**src/rtl/hazard_ctrl.sv**
```systemverilog
// hazard_ctrl: pipeline stall/flush sequencing, EX forwarding selects and MEM-wait FSM with time-out.
// Optional performance counters (stall_cnt, flush_cnt) are built when HAZARD_PERF_CNT_EN is defined.
module hazard_ctrl #(
  parameter int MEM_TIMEOUT = 15
`ifdef HAZARD_PERF_CNT_EN
  , parameter int CNT_W = 32
`endif
) (
  input  logic       clk,
  input  logic       reset,
  input  logic [4:0] Rs1D,
  input  logic [4:0] Rs2D,
  input  logic [4:0] Rs1E,
  input  logic [4:0] Rs2E,
  input  logic [4:0] RdE,
  input  logic       ResultSrcE0,
  input  logic       PCSrcE,
  input  logic [4:0] RdM,
  input  logic [4:0] RdW,
  input  logic       RegWriteM,
  input  logic       RegWriteW,
  input  logic       MemReqM,
  input  logic       MemReadyM,
  output logic       StallF,
  output logic       StallD,
  output logic       StallE,
  output logic       StallM,
  output logic       FlushD,
  output logic       FlushE,
  output logic       FlushW,
  output logic [1:0] ForwardAE,
  output logic [1:0] ForwardBE,
  output logic       mem_err
`ifdef HAZARD_PERF_CNT_EN
  , output logic [CNT_W-1:0] stall_cnt
  , output logic [CNT_W-1:0] flush_cnt
`endif
);
  typedef enum logic [1:0] {RUN, MEM_WAIT, ERR} state_t;
  state_t     state_q, state_d;
  logic [7:0] cnt_q, cnt_d;
  logic       mem_err_q;
  logic       freeze, lw_stall;
  always_ff @(posedge clk or posedge reset) begin
    if (reset) begin
      state_q   <= RUN;
      cnt_q     <= '0;
      mem_err_q <= 1'b0;
    end else begin
      state_q   <= state_d;
      cnt_q     <= cnt_d;
      mem_err_q <= mem_err_q | (state_d == ERR);
    end
  end
  // Completion beats time-out: MemReadyM is tested before the counter limit.
  always_comb begin
    state_d = state_q;
    cnt_d   = cnt_q;
    if (state_q == RUN) begin
      if (MemReqM && !MemReadyM) begin
        state_d = MEM_WAIT;
        cnt_d   = 8'd1;
      end
    end else if (state_q == MEM_WAIT) begin
      if (MemReadyM) begin
        state_d = RUN;
        cnt_d   = '0;
      end else if (cnt_q == 8'(MEM_TIMEOUT)) begin
        state_d = ERR;
      end else begin
        cnt_d = cnt_q + 8'd1;
      end
    end
  end
  always_comb begin
    freeze = ((state_q == RUN) && MemReqM && !MemReadyM) ||
             ((state_q == MEM_WAIT) && !MemReadyM) || (state_q == ERR);
    lw_stall = ResultSrcE0 && (RdE != 5'd0) && ((RdE == Rs1D) || (RdE == Rs2D));
    StallF = freeze || lw_stall;
    StallD = freeze || lw_stall;
    StallE = freeze;
    StallM = freeze;
    FlushW = freeze;
    FlushD = !freeze && PCSrcE;
    FlushE = !freeze && (lw_stall || PCSrcE);
    ForwardAE = (RegWriteM && RdM != 5'd0 && RdM == Rs1E) ? 2'b10 :
                (RegWriteW && RdW != 5'd0 && RdW == Rs1E) ? 2'b01 : 2'b00;
    ForwardBE = (RegWriteM && RdM != 5'd0 && RdM == Rs2E) ? 2'b10 :
                (RegWriteW && RdW != 5'd0 && RdW == Rs2E) ? 2'b01 : 2'b00;
  end
  assign mem_err = mem_err_q;
`ifdef HAZARD_PERF_CNT_EN
  logic [CNT_W-1:0] stall_cnt_q, flush_cnt_q;
  always_ff @(posedge clk or posedge reset) begin
    if (reset) begin
      stall_cnt_q <= '0;
      flush_cnt_q <= '0;
    end else begin
      stall_cnt_q <= stall_cnt_q + CNT_W'(StallF);
      flush_cnt_q <= flush_cnt_q + CNT_W'(FlushE);
    end
  end
  assign stall_cnt = stall_cnt_q;
  assign flush_cnt = flush_cnt_q;
`endif
endmodule

```
**config.mk**
```make
export PLATFORM = asap7
export DESIGN_NAME = hazard_ctrl
export DESIGN_NICKNAME = d
export VERILOG_FILES = /design/src/rtl/hazard_ctrl.sv
export SDC_FILE = /design/constraint.sdc
export NUM_CORES = 1
export LEC_CHECK = 0
export ABC_AREA = 1
export CAP_MARGIN = 20
export CORE_UTILIZATION = 55
export CORNER = BC
export CTS_CLUSTER_SIZE = 14
export DETAILED_ROUTE_END_ITERATION = 10
export DONT_BUFFER_PORTS = 1
export GPL_TIMING_DRIVEN = 0
export PLACE_DENSITY = 0.84
export SLEW_MARGIN = 20
export SYNTH_ARGS = -nofsm -noshare
export SYNTH_HDL_FRONTEND = slang
export SYNTH_SLANG_ARGS = --single-unit
```
**constraint.sdc**
```tcl
# times in ps, capacitances in fF
create_clock -name clk -period 340 [get_ports clk]
set_input_delay 68 -clock clk [delete_from_list [all_inputs] [get_ports clk]]
set_output_delay 68 -clock clk [all_outputs]
set_load 1 [all_outputs]
```
Yosys cells after proc, flatten, opt, wreduce, memory -nomap -nowiden --
Cells that the tools add are included.
Word-level totals: register bits 11, word-level logic and storage cells 58
Cells by class: $add $sub $neg 1, eq/ne operators 12, muxes and demuxes 14, bitwise gates (word level) 1, reduce and logical (&&, ||, !) cells 27
Operators with widths (count):
- two-way mux 8 bit | 5
- == test 5 bit | 6
- nonzero test 5 bit | 3
- logical AND 1 bit | 14
- two-way mux 2 bit | 7
- adder 8 x 1 -> 8 bit (second input constant) | 1
- == test 8 x 4 -> 1 bit (second input constant) | 1
- logical OR 1 bit | 5
- == test 2 bit (second input constant) | 2
- != test 3 x 2 -> 1 bit (second input constant) | 1
- AND reduction 3 bit | 1
- == test 2 x 1 -> 1 bit (second input constant) | 1
- logical NOT 1 bit | 2
- logical NOT 2 bit | 1
- two-way mux 1 bit | 2
- != test 2 bit (second input constant) | 1
- nonzero test 2 bit | 1
- OR 1 bit | 1

Longest topological paths before layout --
Gate-level depths: netlist of the first run.
word-level depth 7, depth in mapped cells 8, mapped depth without buffers 7

Least setup slack after synthesis of the first run --
No wires, ideal clock.
path type input port to output port, start input MemReadyM, end output StallF, arrival time 174.0 ps, data required time 272.0 ps, setup slack 98.0 ps, stages 8, path buffers 2, cells stage by stage NOR2x1 NOR2x1 INVx1 OA21x2 BUFx3 INVx1 NAND2x1 BUFx2
On the way: longest elaborated chain between the ends 5
RTL lines:
- from (decl) | RTL line 23 | input logic MemReadyM,
- logical NOT 1 bit * | RTL line 76, 77
- logical AND 1 bit, on equally long branches | RTL line 76, 77
- logical OR 1 bit * | RTL line 76 | freeze = ((state_q == RUN) && MemReqM && !MemReadyM) ||
- logical OR 1 bit * | RTL line 77 | ((state_q == MEM_WAIT) && !MemReadyM) || (state_q == ERR);
- via FlushW | RTL line 30 | output logic FlushW,
- logical OR 1 bit *
- to (decl) | RTL line 24 | output logic StallF,
Mark *: on every way through the listed nets, which the timed path passes. The rest lies on a longest branch.

Final worst setup path of the first run --
start register state_q[1], end output StallF
On the way: longest elaborated chain between the ends 6
RTL lines:
- from (decl) | RTL line 40 | state_t state_q, state_d;
- from (signal assigned) | RTL line 50 | state_q <= state_d;
- logical NOT 2 bit | RTL line 76
- logical AND 1 bit (2 in a row) | RTL line 76
- logical OR 1 bit | RTL line 76
- logical OR 1 bit * | RTL line 77
- via FlushW | RTL line 30
- logical OR 1 bit *
Marked as above.

==> impl_metrics.env, run 1 <==
export IMPL_post_synth_top_area_cell="DFFASRHQNx1"
export IMPL_netlist_instances=160
export IMPL_power_density_nw_per_um2=5940
export IMPL_timing_critical_path_required_ps=272
export IMPL_relative_slew_slack=0.781
export IMPL_placement_cell_area_um2=21.9
export IMPL_cts_sink_count=11
export IMPL_minimum_setup_slack_in_the_final_design_ps=59.6
export IMPL_drt_pass1_iterations=2
export IMPL_final_max_slew_violation_count=0
export IMPL_core_outline_area_um2=35.6
export IMPL_post_layout_nonfiller_instances=218
export IMPL_layout_drive_gt1_share=0.293
export IMPL_synth_sequential_area_ratio=0.206
export IMPL_setup_viol_count_final=0
export IMPL_clk_transition_reported_paths_ps=15
export IMPL_postSynth_asyncResetShare=1.00
export IMPL_io_buffers=0
export IMPL_cts_made_buffers=3
export IMPL_final_period_utilization=0.825
export IMPL_post_synth_cell_area_avg_um2=0.126
export IMPL_grt_max_degree=12
export IMPL_nets=218
export IMPL_post_cts_hold_buffers=0
export IMPL_max_freq_ghz=3.57
export IMPL_routed_via_count=1282
export IMPL_dp_cells=214
export IMPL_synth_flop_cell="DFFASRHQNx1"
export IMPL_detailedPlacementHpwl_um=301
export IMPL_fin_worst_skew_ps=1.90
export IMPL_fillerInstances=174
export IMPL_synth_cell_area_um2=20.2
export IMPL_clock_tree_root_cell="BUFx2"
export IMPL_post_synth_top_area_share=0.206
export IMPL_yosysWarningCount=1
export IMPL_die_h_um=8.06
export IMPL_setup_worst_path_class="reg -> out"
export IMPL_max_cap_viol_count=0
export IMPL_worst_skew_pair_late_latency_ps=30
export IMPL_dpl_worst_slack_ps=91.0
export IMPL_worst_path_max_fanout=6
export IMPL_grt_pass1_wl_um=551
export IMPL_yosysUniqueCellTypes=24
export IMPL_flow_area_growth_from_synthesis_pct=9.97
export IMPL_number_of_cells_on_the_worst_hold_path=1
export IMPL_finalHoldViolations=0
export IMPL_htree_num_levels=1
export IMPL_grt_total_usage=0.0651
export IMPL_worst_ir_drop_vdd_v=0.00199
export IMPL_first_iter_violations=9
export IMPL_io_pins=55
export IMPL_drcViolationCount=0
export IMPL_postSynthRegisterBits=11
export IMPL_ctsResizeCount=0
export IMPL_route_antenna_remaining_nets=0
export IMPL_worst_pin_slew_ps=70.2
export IMPL_setup_total_negative_slack_ps=0
export IMPL_timing_final_crit_period_ps=280
export IMPL_holdCritPathClass="reg -> reg"
export IMPL_rr_worst_depth=6
export IMPL_finalWeightedCongestion=0.541
export IMPL_antenna_cells_inserted=0
export IMPL_wirelength_um=329
export IMPL_wire_per_inst_um=1.51
export IMPL_crit_path_start_kind="register"
export IMPL_post_cts_setup_buffers=0
export IMPL_cellLeakagePower_nw=12.9
export IMPL_cp_arrival_ps=212
export IMPL_synth_top_cells_by_area="DFFASRHQNx1 21%, XNOR2x2 19%, NAND2x1 10%, OAI21x1 8.7%, NOR2x1 6.9%"
export IMPL_rsz_0062_raised_after_global_routing="no"
export IMPL_via_per_inst=5.88
export IMPL_tritoncts="done"
export IMPL_grt_overflow_total=0
export IMPL_post_synth_most_frequent_cells="24 x XNOR2x2, 23 x NAND2x1, 20 x INVx1"
export IMPL_via_count_of_the_first_global_routing_pass=1348
export IMPL_setup_reg_to_reg_worst_slack_ps=145
export IMPL_rows=22
export IMPL_die_area_um2=64.9
export IMPL_cp_end_kind="output port"
export IMPL_stdcell_area_um2=22.2
export IMPL_die_width_um=8.06
export IMPL_post_synth_top_count_cell="XNOR2x2"
export IMPL_cts_buffer_depth=2
export IMPL_initial_core_util=0.567
export IMPL_run_status="completed"
-- path summary, 6_finish.rpt --
kind	from	end
setup / recovery	state_q[1]	StallF
hold / removal	mem_err	mem_err
setup reg to reg	cnt_q[0]	cnt_q[6]
hold reg to reg	mem_err	mem_err
max in group asynchronous	reset	cnt_q[3]
min in group asynchronous	reset	state_q[1]
-- flip-flops by register name (all words and copies together), names as in the netlist --
register / flops
cnt_q: 8
state_q: 2
mem_err: 1
-- report_power, final --
part,switching (mW),total (mW),internal (mW),leakage [nW]
clock network,0.0160,0.0316,0.0156,0.174
logic,0.0278,0.0611,0.0333,11.6
registers,0.00518,0.0392,0.0341,1.16
-- cell families after synthesis --
| logic type | count (synthesis) | share of synthesized area |
|---|---|---|
| other cells | 1 | 0.00217 |
| simple gates | 66 | 0.336 |
| buf+inv | 25 | 0.0614 |
| xor+xnor | 32 | 0.254 |
| flops | 11 | 0.206 |
| compound gates | 25 | 0.140 |
-- placed cells by master, fill, tap and decap left out --
cell         netlist  layout
AND2x2             4       4
AND3x1             3       3
AND4x1             1       1
AO21x1             2       2
AOI21x1            6       6
BUFx2              3       7
BUFx3              1       1
DFFASRHQNx1       11      11
INVx1             20      20
INVx2              1       1
NAND2x1           23      23
NAND2x2            1       1
NAND3x1            5       5
NOR2x1            16      16
NOR2x2             2       2
NOR3x1             6       6
OA21x2             2       2
OAI21x1           15      15
OR2x2              1       1
OR3x1              3       3
OR4x1              1       1
TIEHIx1            1      11
XNOR2x2           24      24
XOR2x2             8       8
-- cell type report --
class / instances / area, um2 / area share
tap: 44 / 1.28 / 0.0578
buffer: 4 / 0.306 / 0.0138
tie: 11 / 0.481 / 0.0217
inverter: 21 / 0.933 / 0.0420
multi-input combinational: 123 / 14.7 / 0.664
clock buffer: 4 / 0.292 / 0.0131
sequential: 11 / 4.17 / 0.188
-- worst max-delay path: stages, from the launching register on --
cell	delay, ps
DFFASRHQNx1	58
INVx1	20
NOR2x1	16
INVx1	16
OA21x2	20
BUFx3	17
INVx1	8
NAND2x1	12
BUFx2	16
-- stage by stage --
stage | power, mW | utilization | hold slack [ps]
after floorplan | 0.0977 | - | 35.9
after global placement | 0.100 | 0.615 | 37.0
after detailed placement | 0.101 | 0.615 | 38.1
after CTS | 0.133 | 0.624 | 38.2
after global routing | 0.137 | 0.624 | 38.7
final | 0.132 | 0.624 | 37.6
-- layer usage --
layer | wire, um | GRT usage | vias up
M1 | - | - | 516
M2 | 101 | 0.108 | 640
M3 | 150 | 0.127 | 91
M4 | 35 | 0.0340 | 35
M5 | 42 | 0.0549 | 0
M6 | 0 | 0 | 0
M7 | 0 | 0 | -
Power figures use the tool's default switching activity.
==> inputs of run 2 (changes only) <==
PLACE_DENSITY = 0.87   (was 0.84)
clock period = 250 ps   (was 340 ps; I/O delays follow)
==> run 2 against run 1 <==
First-iteration DRC count is 67% lower. Largest power group unchanged. Sequential share of layout area is 0.16 points lower. Die area stayed put. Combinational power is 39% higher. Highest routed layer unchanged. Critical endpoint unchanged.
==> impl_metrics.env, run 2 (synthesis results as in run 1) <==
export IMPL_run_status="completed"
export IMPL_die_width_um=8.06
export IMPL_detail_route_wirelength_m2_um=91
export IMPL_initial_core_util=0.567
export IMPL_die_h_um=8.06
export IMPL_minimum_setup_slack_in_the_final_design_ps=9.78
export IMPL_largest_register="cnt_q"
export IMPL_detailedPlacementHpwl_um=299
export IMPL_io_buffers=0
export IMPL_wirelength_um=332
export IMPL_route_antenna_remaining_nets=0
export IMPL_nets=220
export IMPL_via_count_of_the_first_global_routing_pass=1429
export IMPL_worst_path_most_repeated_cell="NOR2x1"
export IMPL_power_density_nw_per_um2=8070
export IMPL_worstPathCellList="NOR2x1, NOR2x1, INVx2, OA21x2, BUFx3, INVx1, NAND2x1, BUFx2"
export IMPL_worst_pin_slew_ps=71.2
export IMPL_routed_via_count=1280
export IMPL_cts_buffer_depth=2
export IMPL_wire_per_inst_um=1.51
export IMPL_relative_slew_slack=0.777
export IMPL_worst_path_bufs_invs=4
export IMPL_drcViolationCount=0
export IMPL_cellLeakagePower_nw=13.2
export IMPL_final_period_utilization=0.961
export IMPL_grt_overflow_total=0
export IMPL_grt_total_usage=0.0642
export IMPL_critPathTopFamily="buffers and inverters"
export IMPL_dpl_worst_slack_ps=21.3
export IMPL_setup_viol_count_final=0
export IMPL_layout_drive_gt1_share=0.307
export IMPL_placement_cell_area_um2=21.9
export IMPL_cp_arrival_ps=190
export IMPL_crit_path_start_kind="register"
export IMPL_setup_worst_path_class="reg -> out"
export IMPL_fin_worst_skew_ps=1.77
export IMPL_rows=22
export IMPL_worst_path_max_fanout=6
export IMPL_timing_critical_path_required_ps=200
export IMPL_rsz_0062_raised_after_global_routing="no"
export IMPL_via_per_inst=5.82
export IMPL_max_cap_viol_count=0
export IMPL_core_outline_area_um2=35.6
export IMPL_power_mw=0.181
export IMPL_m3WireLength_um=155
export IMPL_flow_area_growth_from_synthesis_pct=10.9
export IMPL_timing_final_crit_period_ps=240
export IMPL_cp_end_kind="output port"
export IMPL_grt_max_degree=12
export IMPL_m4WireLength_um=42
export IMPL_final_max_slew_violation_count=0
export IMPL_clk_transition_reported_paths_ps=15
export IMPL_worst_ir_drop_vdd_v=0.00261
export IMPL_finalHoldViolations=0
export IMPL_io_pins=55
export IMPL_setup_total_negative_slack_ps=0
export IMPL_grt_pass1_wl_um=552
export IMPL_max_freq_ghz=4.16
export IMPL_clock_tree_root_cell="BUFx2"
export IMPL_tritoncts="done"
export IMPL_first_iter_violations=3
export IMPL_cts_made_buffers=3
export IMPL_antenna_cells_inserted=0
export IMPL_layout_cells_most_common_list="24 x XNOR2x2, 23 x NAND2x1, 19 x INVx1, 16 x NOR2x1, 15 x OAI21x1"
export IMPL_drt_pass1_iterations=2
export IMPL_stdcell_area_um2=22.4
export IMPL_finalWeightedCongestion=0.525
export IMPL_holdCritPathClass="in -> async"
export IMPL_largest_reg_flops=8
export IMPL_cp_slowest_cell="DFFASRHQNx1"
export IMPL_die_area_um2=64.9
export IMPL_mostFrequentLayoutCell="XNOR2x2"
export IMPL_cts_sink_count=11
export IMPL_worst_skew_pair_late_latency_ps=29
export IMPL_htree_num_levels=1
export IMPL_worst_path_largest_cell_delay_ps=46
-- run 2: changes by cell type in the layout (fill, tap and decap cells not counted), sizes merged --
| cell | delta |
|---|---|
| BUF | +2 |
-- run 2: per-stage QoR --
step                std cells  hold WS, ps   util
floorplan                 170         35.9      -
global placement          214         37.2  0.615
detailed placement        214         37.8  0.615
CTS                       220         21.2  0.629
global route              220         21.0  0.629
finish                    220         21.4  0.629
-- run 2: final timing paths --
| path | from | end | slack, ps | depth (start not counted) |
|---|---|---|---|---|
| max in group asynchronous | reset | cnt_q[7] | 216 | 1 |
| min in group clk | MemReadyM | state_q[0] | 32 | 3 |
| max reg2reg | cnt_q[0] | cnt_q[6] | 55 | 6 |
| min reg2reg | mem_err | mem_err | 38 | 1 |
| max | state_q[0] | StallF | 10 | 8 |
| min | reset | cnt_q[0] | 21 | 1 |
-- run 2: cell type report --
cell class | instances | area [um2]
multi-input cells | 123 | 14.7
fillers | 160 | 13.2
flip-flops and latches | 11 | 4.17
well taps | 44 | 1.28
inverters | 21 | 0.948
tie cells | 11 | 0.481
plain buffers | 4 | 0.306
clock buffers | 4 | 0.292
repair buffers | 2 | 0.175
-- run 2: per-layer routing --
| layer | GRT usage | share of wire |
|---|---|---|
| M2 | 0.105 | 0.27 |
| M3 | 0.128 | 0.47 |
| M4 | 0.0308 | 0.13 |
| M5 | 0.0549 | 0.13 |
| M6 | 0 | 0 |
| M7 | 0 | 0 |
-- run 2: repair_timing --
action | CTS | global route
setup buffers | 2 | 0
hold buffers | 0 | 0
setup endpoints to repair | 1 | 1
resized for setup | 0 | 1
-- run 2: power breakdown --
| group | switching (mW) | leakage (nW) | internal (mW) |
|---|---|---|---|
| registers | 0.00652 | 1.16 | 0.0463 |
| clock network | 0.0217 | 0.174 | 0.0212 |
| logic | 0.0387 | 11.9 | 0.0463 |
| total | 0.0669 | 13.2 | 0.114 |
==> inputs of run 3 (changes only) <==
CORE_UTILIZATION = 25   (was 55)
PLACE_DENSITY = 0.53   (was 0.87)
==> run 3 against run 2 <==
Final cell count grew 9.1%. Largest power group unchanged. Highest routed layer unchanged. Sequential cell count unchanged. Cell area rose by 2.6%. Setup slack hardly changed. Clock skew is essentially flat. Routed wire length up 4.2%. Sequential power hardly changed. First-iteration DRC count rose to 7.0 times the previous value. Combinational power shrank 0.5%. Fmax about the same. Total power increased by 0.25%. Sequential share of layout area down 0.47 points.
==> impl_metrics.env, run 3 (synthesis results as in run 1) <==
export IMPL_run_status="completed"
export IMPL_core_outline_area_um2=77.0
export IMPL_worst_skew_pair_late_latency_ps=30
export IMPL_wirelength_um=346
export IMPL_crit_start="state_q[0]"
export IMPL_setup_worst_path_class="reg -> out"
export IMPL_largest_register="cnt_q"
export IMPL_fin_util=0.298
export IMPL_relative_slew_slack=0.779
export IMPL_grt_overflow_total=0
export IMPL_layout_drive_gt1_share=0.307
export IMPL_clock_tree_root_cell="BUFx2"
export IMPL_detail_route_wirelength_m2_um=122
export IMPL_max_freq_ghz=4.16
export IMPL_holdCritPathClass="in -> async"
export IMPL_m4WireLength_um=34
export IMPL_drcViolationCount=0
export IMPL_final_period_utilization=0.961
export IMPL_die_h_um=11.0
export IMPL_final_max_slew_violation_count=0
export IMPL_routed_via_count=1278
export IMPL_initial_core_util=0.262
export IMPL_die_area_um2=121
export IMPL_largest_reg_flops=8
export IMPL_setup_reg_to_reg_worst_slack_ps=54
export IMPL_power_density_nw_per_um2=7890
export IMPL_cts_sink_count=11
export IMPL_clk_transition_reported_paths_ps=16
export IMPL_via_per_inst=5.33
export IMPL_rsz_0062_raised_after_global_routing="no"
export IMPL_minimum_setup_slack_in_the_final_design_ps=9.73
export IMPL_htree_num_levels=1
export IMPL_fillerInstances=365
export IMPL_worstReg2RegStart="cnt_q[0]"
export IMPL_mostFrequentLayoutCell="XNOR2x2"
export IMPL_finalWeightedCongestion=0.524
export IMPL_cp_end_kind="output port"
export IMPL_worst_path_max_fanout=6
export IMPL_drt_pass1_iterations=3
export IMPL_crit_path_start_kind="register"
export IMPL_m3WireLength_um=143
export IMPL_antenna_cells_inserted=0
export IMPL_die_width_um=11.0
export IMPL_cp_arrival_ps=190
export IMPL_cp_endpoint="StallF"
export IMPL_dpl_worst_slack_ps=20.4
export IMPL_tritoncts="done"
export IMPL_worst_pin_slew_ps=70.7
export IMPL_fin_worst_skew_ps=1.76
export IMPL_cts_made_buffers=3
export IMPL_grt_max_degree=12
export IMPL_setup_viol_count_final=0
export IMPL_rr_worst_depth=6
export IMPL_cts_buffer_depth=2
export IMPL_max_cap_viol_count=0
export IMPL_wire_per_inst_um=1.44
export IMPL_grt_total_usage=0.0348
export IMPL_route_antenna_remaining_nets=0
export IMPL_layout_cells_most_common_list="24 x XNOR2x2, 23 x NAND2x1, 19 x INVx1, 16 x NOR2x1, 15 x OAI21x1"
export IMPL_setup_total_negative_slack_ps=0
export IMPL_flow_area_growth_from_synthesis_pct=13.8
export IMPL_nets=220
export IMPL_via_count_of_the_first_global_routing_pass=1281
export IMPL_first_iter_violations=21
export IMPL_grt_pass1_wl_um=559
export IMPL_timing_critical_path_required_ps=200
export IMPL_io_buffers=0
export IMPL_placement_cell_area_um2=22.5
export IMPL_worst_ir_drop_vdd_v=0.00190
export IMPL_io_pins=55
export IMPL_detailedPlacementHpwl_um=315
export IMPL_timing_final_crit_period_ps=240
export IMPL_crit_reg2reg_capture="cnt_q[6]"
export IMPL_cellLeakagePower_nw=13.2
export IMPL_finalHoldViolations=0
export IMPL_stdcell_area_um2=23.0
export IMPL_rows=32
run 3: worst min path at each step:
stage	endpoint	depth (start not counted)
after detailed placement	mem_err	1
after floorplan	mem_err	1
final	cnt_q[3]	1
after global placement	mem_err	1
after global routing	cnt_q[3]	1
after CTS	cnt_q[3]	1
run 3: where the power goes:
group | switching (mW) | internal [mW]
clock network | 0.0226 | 0.0212
registers | 0.00651 | 0.0463
logic | 0.0383 | 0.0463
total | 0.0674 | 0.114
run 3: per-stage QoR:
step / hold slack [ps] / total power, mW / cells
final: 21.0 / 0.181 / 240
after global routing: 21.3 / 0.189 / 240
after CTS: 21.5 / 0.183 / 240
after detailed placement: 37.9 / 0.138 / 234
after global placement: 37.2 / 0.138 / 234
after floorplan: 35.9 / 0.133 / 170
run 3: cell type report:
cell class | count | area [um2] | area share
sequential | 11 | 4.17 | 0.181
buffer | 4 | 0.306 | 0.0133
inverter | 21 | 0.948 | 0.0412
tap | 64 | 1.87 | 0.0812
clock buffer | 4 | 0.292 | 0.0127
tie | 11 | 0.481 | 0.0209
timing repair buffer | 2 | 0.175 | 0.00761
multi-input combinational | 123 | 14.7 | 0.641
run 3: layer usage:
layer | share of wire | vias up | GRT usage
M1 | - | 520 | -
M2 | 0.35 | 639 | 0.0704
M3 | 0.41 | 81 | 0.0596
M4 | 0.098 | 38 | 0.0132
M5 | 0.13 | 0 | 0.0305
M6 | 0 | 0 | 0
M7 | 0 | - | 0
run 3: what timing repair did:
| item | in CTS | in global routing |
|---|---|---|
| hold endpoints to repair | 0 | 0 |
| setup buffers | 2 | 0 |
| setup endpoints to repair | 1 | 1 |
| resized for setup | 0 | 1 |
| hold buffers | 0 | 0 |
run 3: critical path, cell delays in order (launching register included):
cell	delay (ps)
DFFASRHQNx1	46
NOR2x1	16
NOR2x1	16
INVx2	12
OA21x2	17
BUFx3	16
INVx1	8
NAND2x1	12
BUFx2	16
